[src/rtl/instr_encoder_loader.sv]
// instr_encoder_loader: accepts simple ALU/memory/branch commands, encodes
// each into an RV32I instruction word and writes it to consecutive words of
// a 256-entry instruction memory. Flow per command: IDLE -> ENC -> WR.
// Illegal commands or a full memory park the FSM in HALT until clear_i.
module instr_encoder_loader (
  input  logic        clk,
  input  logic        rst_n,
  input  logic        cmd_valid_i,
  output logic        cmd_ready_o,
  input  logic [2:0]  cmd_op_i,
  input  logic [4:0]  cmd_rd_i,
  input  logic [4:0]  cmd_rs1_i,
  input  logic [4:0]  cmd_rs2_i,
  input  logic [12:0] cmd_imm_i,
  input  logic        clear_i,
  output logic        imem_we_o,
  output logic [7:0]  imem_addr_o,
  output logic [31:0] imem_wdata_o,
  output logic        full_o,
  output logic        error_o
);

  typedef enum logic [1:0] {
    S_IDLE = 2'd0,
    S_ENC  = 2'd1,
    S_WR   = 2'd2,
    S_HALT = 2'd3
  } state_e;

  localparam logic [2:0] OP_ADD = 3'd0;
  localparam logic [2:0] OP_SUB = 3'd1;
  localparam logic [2:0] OP_OR  = 3'd2;
  localparam logic [2:0] OP_AND = 3'd3;
  localparam logic [2:0] OP_LW  = 3'd4;
  localparam logic [2:0] OP_SW  = 3'd5;
  localparam logic [2:0] OP_BEQ = 3'd6;

  state_e      state_q;
  logic        cmd_ready_q;
  logic [2:0]  op_q;
  logic [4:0]  rd_q;
  logic [4:0]  rs1_q;
  logic [4:0]  rs2_q;
  logic [12:0] imm_q;
  logic [31:0] enc_q;
  logic [7:0]  ptr_q;
  logic        imem_we_q;
  logic [7:0]  imem_addr_q;
  logic [31:0] imem_wdata_q;
  logic        full_q;
  logic        error_q;

  logic [31:0] enc_d;
  logic        illegal_d;

  // Build the RV32I word for a command; illegal ops encode to zero.
  function automatic logic [31:0] encode_instr(
    input logic [2:0]  op,
    input logic [4:0]  rd,
    input logic [4:0]  rs1,
    input logic [4:0]  rs2,
    input logic [12:0] imm
  );
    logic [31:0] w;
    w = 32'h0000_0000;
    case (op)
      OP_ADD:  w = {7'b0000000, rs2, rs1, 3'b000, rd, 7'b0110011};
      OP_SUB:  w = {7'b0100000, rs2, rs1, 3'b000, rd, 7'b0110011};
      OP_OR:   w = {7'b0000000, rs2, rs1, 3'b110, rd, 7'b0110011};
      OP_AND:  w = {7'b0000000, rs2, rs1, 3'b111, rd, 7'b0110011};
      OP_LW:   w = {imm[11:0], rs1, 3'b010, rd, 7'b0000011};
      OP_SW:   w = {imm[11:5], rs2, rs1, 3'b010, imm[4:0], 7'b0100011};
      OP_BEQ:  w = {imm[12], imm[10:5], rs2, rs1, 3'b000, imm[4:1], imm[11], 7'b1100011};
      default: w = 32'h0000_0000;
    endcase
    return w;
  endfunction

  // A command is illegal for op 7, a memory offset that does not fit in
  // 12 signed bits, or an odd branch offset.
  function automatic logic check_illegal(
    input logic [2:0]  op,
    input logic [12:0] imm
  );
    logic bad;
    bad = 1'b0;
    case (op)
      OP_LW, OP_SW: bad = (imm[12] != imm[11]);
      OP_BEQ:       bad = imm[0];
      3'd7:         bad = 1'b1;
      default:      bad = 1'b0;
    endcase
    return bad;
  endfunction

  // Encode and validate the latched command.
  always_comb begin
    enc_d     = encode_instr(op_q, rd_q, rs1_q, rs2_q, imm_q);
    illegal_d = check_illegal(op_q, imm_q);
  end

  // Control FSM with all outputs registered; clear_i overrides everything.
  always_ff @(posedge clk or negedge rst_n) begin
    if (!rst_n) begin
      state_q      <= S_IDLE;
      cmd_ready_q  <= 1'b0;
      op_q         <= 3'd0;
      rd_q         <= 5'd0;
      rs1_q        <= 5'd0;
      rs2_q        <= 5'd0;
      imm_q        <= 13'd0;
      enc_q        <= 32'h0000_0000;
      ptr_q        <= 8'd0;
      imem_we_q    <= 1'b0;
      imem_addr_q  <= 8'd0;
      imem_wdata_q <= 32'h0000_0000;
      full_q       <= 1'b0;
      error_q      <= 1'b0;
    end else if (clear_i) begin
      state_q     <= S_IDLE;
      cmd_ready_q <= 1'b1;
      ptr_q       <= 8'd0;
      imem_we_q   <= 1'b0;
      full_q      <= 1'b0;
      error_q     <= 1'b0;
    end else begin
      imem_we_q <= 1'b0;
      case (state_q)
        S_IDLE: begin
          if (cmd_valid_i && cmd_ready_q) begin
            op_q        <= cmd_op_i;
            rd_q        <= cmd_rd_i;
            rs1_q       <= cmd_rs1_i;
            rs2_q       <= cmd_rs2_i;
            imm_q       <= cmd_imm_i;
            cmd_ready_q <= 1'b0;
            state_q     <= S_ENC;
          end else begin
            // First edge after reset release raises ready here.
            cmd_ready_q <= 1'b1;
          end
        end
        S_ENC: begin
          enc_q <= enc_d;
          if (illegal_d) begin
            error_q <= 1'b1;
            state_q <= S_HALT;
          end else begin
            state_q <= S_WR;
          end
        end
        S_WR: begin
          imem_we_q    <= 1'b1;
          imem_addr_q  <= ptr_q;
          imem_wdata_q <= enc_q;
          if (ptr_q == 8'd255) begin
            // Last word written: pointer stays at 255.
            full_q  <= 1'b1;
            state_q <= S_HALT;
          end else begin
            ptr_q       <= ptr_q + 8'd1;
            cmd_ready_q <= 1'b1;
            state_q     <= S_IDLE;
          end
        end
        S_HALT: begin
          cmd_ready_q <= 1'b0;
        end
        default: begin
          cmd_ready_q <= 1'b0;
          state_q     <= S_IDLE;
        end
      endcase
    end
  end

  assign cmd_ready_o  = cmd_ready_q;
  assign imem_we_o    = imem_we_q;
  assign imem_addr_o  = imem_addr_q;
  assign imem_wdata_o = imem_wdata_q;
  assign full_o       = full_q;
  assign error_o      = error_q;

endmodule

[config.mk]
export PLATFORM = ihp-sg13g2
export DESIGN_NAME = instr_encoder_loader
export DESIGN_NICKNAME = d
export VERILOG_FILES = /design/src/rtl/instr_encoder_loader.sv
export SDC_FILE = /design/constraint.sdc
export NUM_CORES = 1
export LEC_CHECK = 0
export BUFFER_PORTS_ARGS = -buffer_cell sg13g2_buf_1
export CAP_MARGIN = 10
export CORE_MARGIN = 18
export CORE_UTILIZATION = 56
export DETAILED_ROUTE_END_ITERATION = 16
export PLACE_DENSITY = 0.9
export SYNTH_ARGS = -nofsm -noshare
export SYNTH_HDL_FRONTEND = slang
export SYNTH_SLANG_ARGS = --single-unit
[constraint.sdc]
create_clock -name clk -period 1.3 [get_ports clk]
set_input_delay 0.13 -clock clk [delete_from_list [all_inputs] [get_ports clk]]
set_output_delay 0.13 -clock clk [all_outputs]
set_load 0.02 [all_outputs]
# Yosys cells after proc, flatten, opt, wreduce, memory -nomap -nowiden
# Index checks and enable logic that the tools add are counted.
# W data, S select, Z words.
totals:
  reg_bits: 117
  input_bits: 35
  output_inout_bits: 44
  wordCells: 71
op_classes:
  add_sub_neg: 1
  n_eq_ne: 15
  muxes: 22
  bitwise: 1
  reduce_logical: 18
ops:
  columns: ["op", "count"]
  rows:
  - ["$pmux W32 S7", 1]
  - ["$mux W8", 3]
  - ["$reduce_and A2 Y1", 7]
  - ["$eq A3 B3 Y1 const B", 4]
  - ["$mux W1", 12]
  - ["$add A8 B1 Y8 const B", 1]
  - ["$eq A8 B8 Y1 const B", 1]
  - ["$reduce_bool A2 Y1", 4]
  - ["$reduce_bool A4 Y1", 2]
  - ["$eq A3 B2 Y1 const B", 2]
  - ["$mux W2", 3]
  - ["$ne A3 B3 Y1 const B", 2]
  - ["$pmux W1 S3", 2]
  - ["$pmux W2 S3", 1]
  - ["$eq A2 B2 Y1 const B", 2]
  - ["$eq A3 B1 Y1 const B", 1]
  - ["$logic_not A3 Y1", 1]
  - ["$reduce_and A3 Y1", 1]
  - ["$eq A2 B1 Y1 const B", 1]
  - ["$logic_not A2 Y1", 1]
  - ["$ne A2 B2 Y1 const B", 1]
  - ["$reduce_or A2 Y1", 1]
  - ["$logic_and A1 B1 Y1", 1]
  - ["$ne A1 B1 Y1", 1]
  - ["$not A1 Y1", 1]

# Depth between registers and ports, before layout
# Gate-level depths: netlist of run 1.
depth:
  depth_word: 6
  depth_mapped: 6
  ltp_nobuf: 4

# Worst setup path before layout of run 1
# OpenSTA, ideal clock, no wires.
synth_timing:
  kind: "reg-to-reg"
  from: "register state_q[1]"
  to: "register op_q[2]"
  setup_ps: 122
  t_arrival_ps: 881
  required_time_ps: 1178
  path_slack_ps: 297
  stages_incl_launch_ff: 6
  path_buffers: 2
  synth_period_minus_slack_ps: 1003
  path_cell_list: "dfrbpq_1 -> or2_1 -> buf_2 -> nor2_2 -> buf_8 -> mux2_1"
synth_between:
  elab_chain_cells: 2
synth_rtl:
  columns: ["element", "line_no", "rtl"]
  rows:
  - ["from (decl)", "38", "state_e state_q;"]
  - ["from (signal assigned)", "105", "state_q <= S_IDLE;"]
  - ["from (signal assigned)", "120", "state_q <= S_IDLE;"]
  - ["from (signal assigned)", "137", "state_q <= S_ENC;"]
  - ["$logic_not A2 Y1", "128", "case (state_q)"]
  - ["$reduce_and A3 Y1 (no line)", null, null]
  - ["to (signal assigned)", "131", "op_q <= cmd_op_i;"]
  - ["to (decl)", "40", "logic [2:0] op_q;"]
# No other way between the ends.
# A chain may end at the register's enable or synchronous reset.

# Worst setup path after layout of run 1
layout_timing:
  from: "input clear_i"
  to: "register rd_q[1]"
layout_between:
  elab_chain_cells: 2
layout_rtl:
  columns: ["element", "line_no", "rtl"]
  rows:
  - ["from (decl)", "15", "input logic clear_i,"]
  - ["$not A1 Y1 (no line)", null, null]
  - ["$reduce_and A3 Y1 (no line)", null, null]
  - ["to (signal assigned)", "132", "rd_q <= cmd_rd_i;"]
  - ["to (decl)", "41", "logic [4:0] rd_q;"]
# No other way between the ends.

==> impl_metrics.env, run 1 <==
export IMPL_outcome="finished, violations left"
export IMPL_violations_in_the_final_reports="fanout limit"
export IMPL_finalSetupViolCount=0
export IMPL_worstReg2RegEnd="rd_q[1]"
export IMPL_portBuffers=76
export IMPL_vias=3264
export IMPL_core_area_mm2=0.01475
export IMPL_start_kind="primary input"
export IMPL_clk_insertion_delay_late_ns=0.34
export IMPL_yosys_warnings=1
export IMPL_clkTransAtPathRegs_ns=0.04
export IMPL_cp_max_delay_cell="sg13g2_dlygate4sd3_1"
export IMPL_synth_top_cells_by_area="sg13g2_dfrbpq_1 65%, sg13g2_mux2_1 15%, sg13g2_nand2_1 2.1%, sg13g2_a22oi_1 1.9%, sg13g2_o21ai_1 1.8%"
export IMPL_grt_overflow_total=0
export IMPL_grt_first_pass_wirelength_um=23900
export IMPL_dr_wl_metal3_um=6288
export IMPL_worstPathArrival_ns=1.46
export IMPL_globalRoutemetal4Util=0.005699
export IMPL_areaGrowthSynthToFinish_pct=19.91
export IMPL_fillers=609
export IMPL_number_of_max_fanout_violations_in_the_final_report=1
export IMPL_ys_flop_type="sg13g2_dfrbpq_1"
export IMPL_post_layout_nonfiller_instances=510
export IMPL_place_gp_congestion=0.4968
export IMPL_power_per_cell_area_mw_per_mm2=993.3
export IMPL_p_leak_uw=0.3749
export IMPL_ctsHtreeMaxLevel=4
export IMPL_top_delay_family_on_crit_path="buffers and inverters"
export IMPL_drcViolationCount=0
export IMPL_layout_cell_share_with_drive_strength_beyond_1=0.06667
export IMPL_first_iter_violations=178
export IMPL_cts_made_buffers=17
export IMPL_gr_usage_metal3=0.1255
export IMPL_clk_path_buf_depth=2
export IMPL_place_hpwl_um=11150
export IMPL_rsz_0062_raised_after_global_routing="false"
export IMPL_fp_dieW_um=158.2
export IMPL_grt_busiest_layer="Metal2"
export IMPL_floorplan_die_height_um=158.2
export IMPL_synth_cells=352
export IMPL_root_buffer="sg13g2_buf_4"
export IMPL_initial_utilization=0.5672
export IMPL_worst_voltage_drop_across_the_vdd_grid_uv=12640
export IMPL_io_pins=79
export IMPL_metal2_global_route_usage=0.2296
export IMPL_first_global_vias=3358
export IMPL_syn_area_mm2=0.008364
export IMPL_number_of_placed_instances_with_taps_included=459
export IMPL_synth_sequential_area_ratio=0.6502
export IMPL_post_route_min_period_ns=1.236
export IMPL_wirelength_per_cell_um=30.59
export IMPL_synth_cell_types=32
export IMPL_worst_slew_margin_rel=0.8671
export IMPL_hold_path_class="primary input to flop"
export IMPL_synthesis_area_per_instance_um2=23.76
export IMPL_r2r_start="state_q[1]"
export IMPL_setup_total_negative_slack_ns=0
export IMPL_detail_route_first_pass_iterations=4
export IMPL_hp_start="cmd_imm_i[12]"
export IMPL_period_share=0.9505
export IMPL_worst_path_stages=7
export IMPL_max_clock_freq_mhz=809.3
export IMPL_antenna_violation_net_count_after_detailed_routing=0
export IMPL_initial_antenna_violation_count=0
export IMPL_timing_hold_violations_final=0
export IMPL_post_synth_top_area_share=0.6502
export IMPL_internal_reg_to_reg_setup_slack_ns=0.09
export IMPL_detail_route_vias_per_cell=6.400
export IMPL_crit_path_frequent_cell="sg13g2_buf_1"
export IMPL_worst_clock_skew_ns=0.006928
export IMPL_routed_wl_um=15600
export IMPL_drt_metal2_wl_um=8455
export IMPL_die_area_mm2=0.02503
export IMPL_drv_max_cap_violation_count=0
export IMPL_tapcell_inserted=0
export IMPL_wl_metal4_um=853
export IMPL_worst_margin_slew_ns=0.3332
export IMPL_slew_violations=0
export IMPL_grt_usage=0.08706
export IMPL_crit_path_max_fanout=7
export IMPL_critical_path_class="primary input to flop"
export IMPL_worstPathCellList="dlygate4sd3_1 > buf_1 > or2_1 > nor2_2 > buf_2 > buf_1 > mux2_1"
export IMPL_critical_path_buf_inv_count=4
export IMPL_worstSetupEndpointType="flop"
export IMPL_synth_largest_area_cell="sg13g2_dfrbpq_1"
export IMPL_worstPathRequired_ns=1.52
export IMPL_hold_path_end="imm_q[12]"
export IMPL_final_net_count=546
export IMPL_placementRows=32
export IMPL_r2r_cells=5
export IMPL_worst_hold_path_num_cells=2
export IMPL_mostFrequentLayoutCell="sg13g2_buf_1"
export IMPL_final_cell_mix="119 x sg13g2_buf_1, 111 x sg13g2_dfrbpq_1, 70 x sg13g2_mux2_1"
export IMPL_cts_sink_count=111
export IMPL_cts_tree="done"
export IMPL_synth_seq_cells=111
export IMPL_worst_path_largest_cell_delay_ns=0.36
export IMPL_num_antenna_cells=0
export IMPL_grt_max_degree=17
==> logic make-up (layout without fill, tap and decap cells) <==
logic type / count (synthesis) / count (layout) / synth area share
xor+xnor: 3 / 3 / 0.005206
compound gates: 51 / 51 / 0.06263
mux: 71 / 71 / 0.1542
other cells: 1 / 2 / 0.0008677
flops: 111 / 111 / 0.6502
simple gates: 82 / 82 / 0.09003
buf+inv: 33 / 190 / 0.03688
==> routing by layer <==
metal   part of all wire  vias to the layer above
Metal4             0.055                        2
Metal2              0.54                     1482
Metal5           0.00032                        -
Metal3              0.40                      131
Metal1                 -                     1649
==> Yosys cell counts (2+ instances only) <==
cell type and count:
sg13g2_buf_2 3, sg13g2_o21ai_1 17, sg13g2_dfrbpq_1 111, sg13g2_buf_8 5
sg13g2_nand3_1 11, sg13g2_nand3b_1 2, sg13g2_a21oi_1 10, sg13g2_xnor2_1 3
sg13g2_a22oi_1 15, sg13g2_mux2_1 70, sg13g2_nor2_1 10, sg13g2_nor2b_1 4
sg13g2_nor3_1 7, sg13g2_nor3_2 2, sg13g2_nand2b_1 3, sg13g2_inv_1 14
sg13g2_buf_1 10, sg13g2_and2_1 7, sg13g2_nand2_1 24, sg13g2_nor2_2 2
sg13g2_a21o_1 8, sg13g2_and3_1 4
==> sequential cells by signal, indices dropped and copies added, names as in the netlist <==
name / cells
imem_wdata_o: 29
state_q: 2
ptr_q: 8
enc_q: 29
rs1_q: 5
cmd_ready_o: 1
error_o: 1
op_q: 3
imm_q: 13
rs2_q: 5
rd_q: 5
imem_addr_o: 8
imem_we_o: 1
full_o: 1
==> how the worst max path moves through the flow <==
stage,from,endpoint,slack (ns)
after global placement,clear_i,rs1_q[4],0.17
after CTS,state_q[0],rd_q[4],0.07
after global routing,state_q[1],enc_q[22],0.01
final,clear_i,rd_q[1],0.06
after detailed placement,state_q[0],rs1_q[2],-0.11
after floorplan,state_q[1],op_q[2],0.30
==> report_power, final <==
group / internal, uW / switching (uW)
Clock: 932 / 768
Combinational: 838 / 855
Sequential: 6110 / 460
Total: 7880 / 2080
==> stage by stage <==
stage	util	hold slack [ns]	instance area (um2)	worst slack, ns	total power [uW]
floorplan	-	0.2256	8372	0.2968	7572
global placement	0.6172	0.2719	9103	0.1710	8092
detailed placement	0.6182	0.2756	9117	-0.1055	8197
CTS	0.6746	0.001462	9948	0.06515	9933
global route	0.6801	0.009442	10030	0.01293	10340
finish	0.6801	0.01711	10030	0.06440	9963
==> layout make-up <==
class                   count  area, um2  area share
flip-flops and latches    111       5438      0.5421
multi-input cells         207       2611      0.2603
repair buffers            158       1493      0.1489
clock buffers              17      391.9     0.03907
inverters                  14      76.20    0.007598
tie cells                   2      14.52    0.001447
clock inverters             1      5.443   0.0005427
==> timing repair <==
item	in CTS	in global routing
setup buffers	1	2
endpoints found under the hold margin	26	4
hold buffers	26	4
setup endpoints to repair	8	10
resized for setup	0	1
pin swaps	1	0
Power figures use the tool's default switching activity.
==> run 2: changes to the inputs <==
--- a/config.mk
+++ b/config.mk
@@ -11,6 +11,7 @@
 export CORE_UTILIZATION = 56
 export DETAILED_ROUTE_END_ITERATION = 16
 export PLACE_DENSITY = 0.9
+export SETUP_SLACK_MARGIN = 0.5
 export SYNTH_ARGS = -nofsm -noshare
 export SYNTH_HDL_FRONTEND = slang
 export SYNTH_SLANG_ARGS = --single-unit
==> run 2 against run 1 <==
Sequential power up 3%. Critical path depth down 1. Global-route usage up 1.4 points. Clock skew up 0.00073 ns. First-iteration DRC count up 120%. Flip-flop and latch count unchanged. The flow still finishes with violations (fanout limit). Critical endpoint is now enc_q[20]. Highest routed layer is now Metal4. Wire length up 45%.
==> impl_metrics.env, run 2 (synthesized netlist as in run 1, its figures left out) <==
export IMPL_worstPathRequired_ns=1.51
export IMPL_first_iter_violations=394
export IMPL_routed_wl_um=22650
export IMPL_r2r_start="state_q[1]"
export IMPL_number_of_max_fanout_violations_in_the_final_report=1
export IMPL_areaGrowthSynthToFinish_pct=44.40
export IMPL_cts_sink_count=111
export IMPL_die_area_mm2=0.02503
export IMPL_ctsHtreeMaxLevel=4
export IMPL_antenna_violation_net_count_after_detailed_routing=0
export IMPL_place_hpwl_um=10800
export IMPL_tapcell_inserted=0
export IMPL_num_antenna_cells=0
export IMPL_p_leak_uw=0.3176
export IMPL_detail_route_vias_per_cell=6.839
export IMPL_final_cell_mix="122 x sg13g2_buf_1, 72 x sg13g2_dfrbpq_1, 70 x sg13g2_mux2_1"
export IMPL_crit_path_max_fanout=6
export IMPL_timing_hold_violations_final=0
export IMPL_wirelength_per_cell_um=37.87
export IMPL_fillers=409
export IMPL_violations_in_the_final_reports="fanout limit"
export IMPL_grt_overflow_total=0
export IMPL_post_route_min_period_ns=1.056
export IMPL_worst_voltage_drop_across_the_vdd_grid_uv=11490
export IMPL_setup_total_negative_slack_ns=0
export IMPL_number_of_placed_instances_with_taps_included=454
export IMPL_power_per_cell_area_mw_per_mm2=963.4
export IMPL_period_share=0.8125
export IMPL_clk_path_buf_depth=2
export IMPL_mostFrequentLayoutCell="sg13g2_buf_1"
export IMPL_worstSetupEndpointType="flop"
export IMPL_post_layout_nonfiller_instances=598
export IMPL_core_area_mm2=0.01475
export IMPL_worst_slew_margin_rel=0.9044
export IMPL_max_clock_freq_mhz=946.8
export IMPL_hp_start="clear_i"
export IMPL_worst_hold_path_num_cells=3
export IMPL_clk_insertion_delay_late_ns=0.34
export IMPL_vias=4090
export IMPL_fp_dieW_um=158.2
export IMPL_finalSetupViolCount=0
export IMPL_worstReg2RegEnd="enc_q[20]"
export IMPL_internal_reg_to_reg_setup_slack_ns=0.24
export IMPL_layout_cell_share_with_drive_strength_beyond_1=0.3043
export IMPL_io_pins=79
export IMPL_clkTransAtPathRegs_ns=0.04
export IMPL_grt_usage=0.1007
export IMPL_worstPathArrival_ns=1.27
export IMPL_first_global_vias=3670
export IMPL_grt_max_degree=17
export IMPL_worst_clock_skew_ns=0.007654
export IMPL_timing_critical_path_from="state_q[1]"
export IMPL_start_kind="flop"
export IMPL_initial_antenna_violation_count=0
export IMPL_final_net_count=620
export IMPL_place_gp_congestion=0.5145
export IMPL_root_buffer="sg13g2_buf_4"
export IMPL_worst_margin_slew_ns=0.2397
export IMPL_r2r_cells=6
export IMPL_drcViolationCount=0
export IMPL_detail_route_first_pass_iterations=4
export IMPL_critical_path_class="flop to flop"
export IMPL_cts_made_buffers=17
export IMPL_outcome="finished, violations left"
export IMPL_placementRows=32
export IMPL_cts_tree="done"
export IMPL_grt_first_pass_wirelength_um=27650
export IMPL_hold_path_class="primary input to flop"
export IMPL_floorplan_die_height_um=158.2
export IMPL_hold_path_end="ptr_q[4]"
export IMPL_initial_utilization=0.5672
export IMPL_slew_violations=0
export IMPL_portBuffers=76
export IMPL_rsz_0062_raised_after_global_routing="true"
export IMPL_drv_max_cap_violation_count=0
## run 2: what timing repair did
action / CTS / global route
gates resized for setup: 90 / 111
setup endpoints to repair: 126 / 152
hold buffers: 30 / 1
setup buffers: 41 / 40
gates cloned: 0 / 0
endpoints found under the hold margin: 30 / 1
pin swaps: 42 / 30
## run 2: power by group
| group | internal (uW) | switching, uW |
|---|---|---|
| sequential | 6170 | 598 |
| combinational | 1700 | 1210 |
| clock | 1050 | 899 |
| total | 8920 | 2710 |
## run 2: worst max-delay path, stage by stage, from the launching register on
cell,delay (ns)
sg13g2_dfrbpq_2,0.22
sg13g2_or2_2,0.19
sg13g2_buf_2,0.10
sg13g2_nor4_2,0.09
sg13g2_buf_2,0.14
sg13g2_a22oi_1,0.08
sg13g2_nand2_1,0.09
## run 2: per-layer routing
layer	GRT usage	vias to the layer above	wire length [um]
Metal3	0.1356	352	8005
Metal1	-	1804	-
Metal4	0.01103	0	2765
Metal2	0.2732	1934	11880
Metal5	0	-	0
## run 2: area by class of cell
cell class | count | area [um2] | share of cell area
clock buffer | 31 | 493.5 | 0.04086
timing repair buffer | 232 | 3259 | 0.2698
tie | 2 | 14.52 | 0.001202
multi-input combinational | 207 | 2711 | 0.2244
clock inverter | 1 | 5.443 | 0.0004507
sequential | 111 | 5509 | 0.4561
inverter | 14 | 87.09 | 0.007210
## run 2: worst max path at each step
stage,end,slack (ns)
after global routing,enc_q[20],0.18
after CTS,imm_q[5],0.36
after detailed placement,op_q[2],0.12
after global placement,imm_q[8],0.18
final,enc_q[20],0.24
after floorplan,op_q[2],0.34
## run 2: through the flow
stage	cell area [um2]	power, uW	hold WS (ns)	utilization	worst slack, ns
2_1_floorplan	8470	7598	0.2227	-	0.3353
3_3_place_gp	9106	8109	0.2733	0.6175	0.1771
3_5_place_dp	9106	8210	0.2792	0.6175	0.1207
4_1_cts	10940	10440	0.01553	0.7418	0.3581
5_1_grt	12080	12010	0.1477	0.8190	0.1773
6_report	12080	11640	0.1775	0.8190	0.2438
==> run 3: changes to the inputs <==
--- a/config.mk
+++ b/config.mk
@@ -8,9 +8,9 @@
 export BUFFER_PORTS_ARGS = -buffer_cell sg13g2_buf_1
 export CAP_MARGIN = 10
 export CORE_MARGIN = 18
-export CORE_UTILIZATION = 56
+export CORE_UTILIZATION = 50
 export DETAILED_ROUTE_END_ITERATION = 16
-export PLACE_DENSITY = 0.9
+export PLACE_DENSITY = 0.85
 export SETUP_SLACK_MARGIN = 0.5
 export SYNTH_ARGS = -nofsm -noshare
 export SYNTH_HDL_FRONTEND = slang
==> constraint.sdc (replaced) <==
create_clock -name clk -period 0.9 [get_ports clk]
set_input_delay 0.09 -clock clk [delete_from_list [all_inputs] [get_ports clk]]
set_output_delay 0.09 -clock clk [all_outputs]
set_load 0.02 [all_outputs]
==> run 3 against run 2 <==
Critical endpoint is now enc_q[21]. Hold slack lost 0.25 ns. Cell count increased by 3.0%. Register-to-register slack got worse by 0.37 ns. Wire length decreased by 17%. Power increased by 43%. Count of clock-buffer cells in the layout stayed put. Clock skew is 0.0051 ns higher. Highest routed layer unchanged. Cell area rose by 3.1%. Utilization fell by 4.3 points. Critical path depth is the same. The flow finishes with violations (hold timing, fanout limit, setup timing).
==> impl_metrics.env, run 3 (synthesized netlist as in run 1, its figures left out) <==
export IMPL_worst_clock_skew_ns=0.01277
export IMPL_cts_made_buffers=17
export IMPL_io_pins=79
export IMPL_preCtsSetupSlack_ns=-0.07574
export IMPL_mostFrequentLayoutCell="sg13g2_buf_1"
export IMPL_core_area_mm2=0.01605
export IMPL_critical_path_class="flop to flop"
export IMPL_clk_path_buf_depth=2
export IMPL_hold_path_class="primary input to flop"
export IMPL_worst_slew_margin_rel=0.9115
export IMPL_clk_insertion_delay_late_ns=0.35
export IMPL_start_kind="flop"
export IMPL_grt_max_degree=17
export IMPL_post_route_min_period_ns=1.022
export IMPL_hold_path_end="op_q[1]"
export IMPL_vias=3737
export IMPL_critical_path_buf_inv_count=2
export IMPL_worst_hold_path_num_cells=3
export IMPL_antenna_violation_net_count_after_detailed_routing=0
export IMPL_placementRows=33
export IMPL_final_setup_worst_slack_ns=-0.1219
export IMPL_p_switching_uw=3590
export IMPL_crit_path_frequent_cell="sg13g2_buf_2"
export IMPL_ctsHtreeMaxLevel=4
export IMPL_floorplan_die_height_um=165.3
export IMPL_initial_utilization=0.5213
export IMPL_worstPathCellList="or2_1 > buf_2 > nor4_2 > buf_2 > a22oi_1 > nand2_1"
export IMPL_r2r_start="state_q[1]"
export IMPL_timing_hold_violations_final=8
export IMPL_layout_cell_share_with_drive_strength_beyond_1=0.3247
export IMPL_portBuffers=76
export IMPL_grt_usage=0.08929
export IMPL_total_power_uw=16640
export IMPL_outcome="finished, violations left"
export IMPL_rsz_0062_raised_after_global_routing="true"
export IMPL_worst_path_largest_cell_delay_ns=0.21
export IMPL_worst_voltage_drop_across_the_vdd_grid_uv=12660
export IMPL_areaGrowthSynthToFinish_pct=48.83
export IMPL_r2r_cells=6
export IMPL_p_int_uw=13050
export IMPL_first_global_vias=3730
export IMPL_worstReg2RegEnd="enc_q[21]"
export IMPL_detail_route_vias_per_cell=6.067
export IMPL_final_net_count=638
export IMPL_power_switching_fraction=0.2157
export IMPL_drv_max_cap_violation_count=0
export IMPL_cp_max_delay_cell="sg13g2_dfrbpq_2"
export IMPL_grt_overflow_total=0
export IMPL_power_per_cell_area_mw_per_mm2=1337
export IMPL_die_area_mm2=0.02734
export IMPL_cts_tree="done"
export IMPL_slew_violations=0
export IMPL_crit_path_max_fanout=5
export IMPL_worstSetupEndpointType="flop"
export IMPL_cts_sink_count=111
export IMPL_top_delay_family_on_crit_path="simple AND/OR/NAND/NOR gates"
export IMPL_grt_first_pass_wirelength_um=27080
export IMPL_clkTransAtPathRegs_ns=0.04
export IMPL_drcViolationCount=0
export IMPL_root_buffer="sg13g2_buf_4"
export IMPL_number_of_max_fanout_violations_in_the_final_report=1
export IMPL_power_frac_clock=0.166
export IMPL_fin_worst_hold_slack_ns=-0.07696
export IMPL_routed_wl_um=18900
export IMPL_hp_start="cmd_op_i[1]"
export IMPL_worstPathRequired_ns=1.12
export IMPL_max_clock_freq_mhz=978.6
export IMPL_detail_route_first_pass_iterations=4
export IMPL_initial_antenna_violation_count=0
export IMPL_finalSetupViolCount=103
export IMPL_place_gp_congestion=0.5067
export IMPL_violations_in_the_final_reports="hold timing, fanout limit, setup timing"
export IMPL_tapcell_inserted=0
export IMPL_first_iter_violations=233
export IMPL_num_antenna_cells=0
export IMPL_wirelength_per_cell_um=30.68
export IMPL_place_hpwl_um=11160
export IMPL_internal_reg_to_reg_setup_slack_ns=-0.12
export IMPL_worst_margin_slew_ns=0.2220
export IMPL_seq_power_share=0.585
export IMPL_period_share=1.135
export IMPL_p_leak_uw=0.3827
export IMPL_worstPathArrival_ns=1.25
export IMPL_fp_dieW_um=165.3
export IMPL_combinationalPowerShare=0.249
export IMPL_final_cell_mix="138 x sg13g2_buf_1, 82 x sg13g2_buf_8, 70 x sg13g2_mux2_1"
run 3: cell count changes in the layout (fill, tap and decap cells not counted), sizes merged:
cell and change:
buf +26, dlygate4sd3 -8
run 3: area by class of cell:
type                            instances  area, um2
Clock buffer                           31      493.5
Sequential cell                       111       5525
Inverter                               14      79.83
Timing Repair Buffer                  250       3620
Clock inverter                          1      5.443
Multi-Input combinational cell        207       2711
Tie cell                                2      14.52
Fill cell                             491       3598
run 3: repair_timing:
item | CTS | global route
hold endpoints to repair | 31 | 11
setup endpoints to repair | 153 | 153
pin swaps | 36 | 30
gates resized for setup | 167 | 35
setup buffers | 51 | 25
hold buffers | 20 | 3
run 3: worst max-delay path by stage:
stage | start | endpoint | slack, ns | cells after the start
floorplan | state_q[1] | imm_q[11] | -0.06 | 5
global placement | state_q[1] | enc_q[17] | -0.05 | 6
detailed placement | state_q[1] | enc_q[24] | -0.08 | 6
CTS | state_q[1] | enc_q[22] | -0.04 | 6
global route | state_q[1] | enc_q[28] | -0.18 | 7
finish | state_q[1] | enc_q[21] | -0.12 | 6
run 3: power groups by stage:
| stage | registers, uW | clock network, uW | logic, uW |
|---|---|---|---|
| 2_1_floorplan | 9620 | 0 | 1440 |
| 3_3_place_gp | 9490 | 0 | 2380 |
| 3_5_place_dp | 9520 | 0 | 2460 |
| 4_1_cts | 9650 | 2710 | 3810 |
| 5_1_grt | 9840 | 2990 | 4430 |
| 6_report | 9730 | 2770 | 4150 |
run 3: metal layers:
metal,vias up,GRT usage,wire (um),share of wire
Metal1,1836,-,-,-
Metal4,0,0.005202,1197,0.063
Metal3,157,0.1287,7204,0.38
Metal2,1744,0.2359,10490,0.56
Metal5,-,0,0,0
run 3: through the flow:
step | cell area, um2 | utilization | TNS (ns) | instances
finish | 12450 | 0.7758 | -4.769 | 616
global placement | 9589 | 0.5976 | -0.8164 | 485
floorplan | 8526 | - | -2.851 | 353
detailed placement | 9589 | 0.5976 | -1.811 | 485
global route | 12450 | 0.7758 | -10.36 | 616
CTS | 11930 | 0.7432 | -1.108 | 588
run 3: worst min-delay path, cell delays in order:
cell	delay, ns
sg13g2_buf_1	0.06
sg13g2_nand2_2	0.04
sg13g2_o21ai_1	0.05
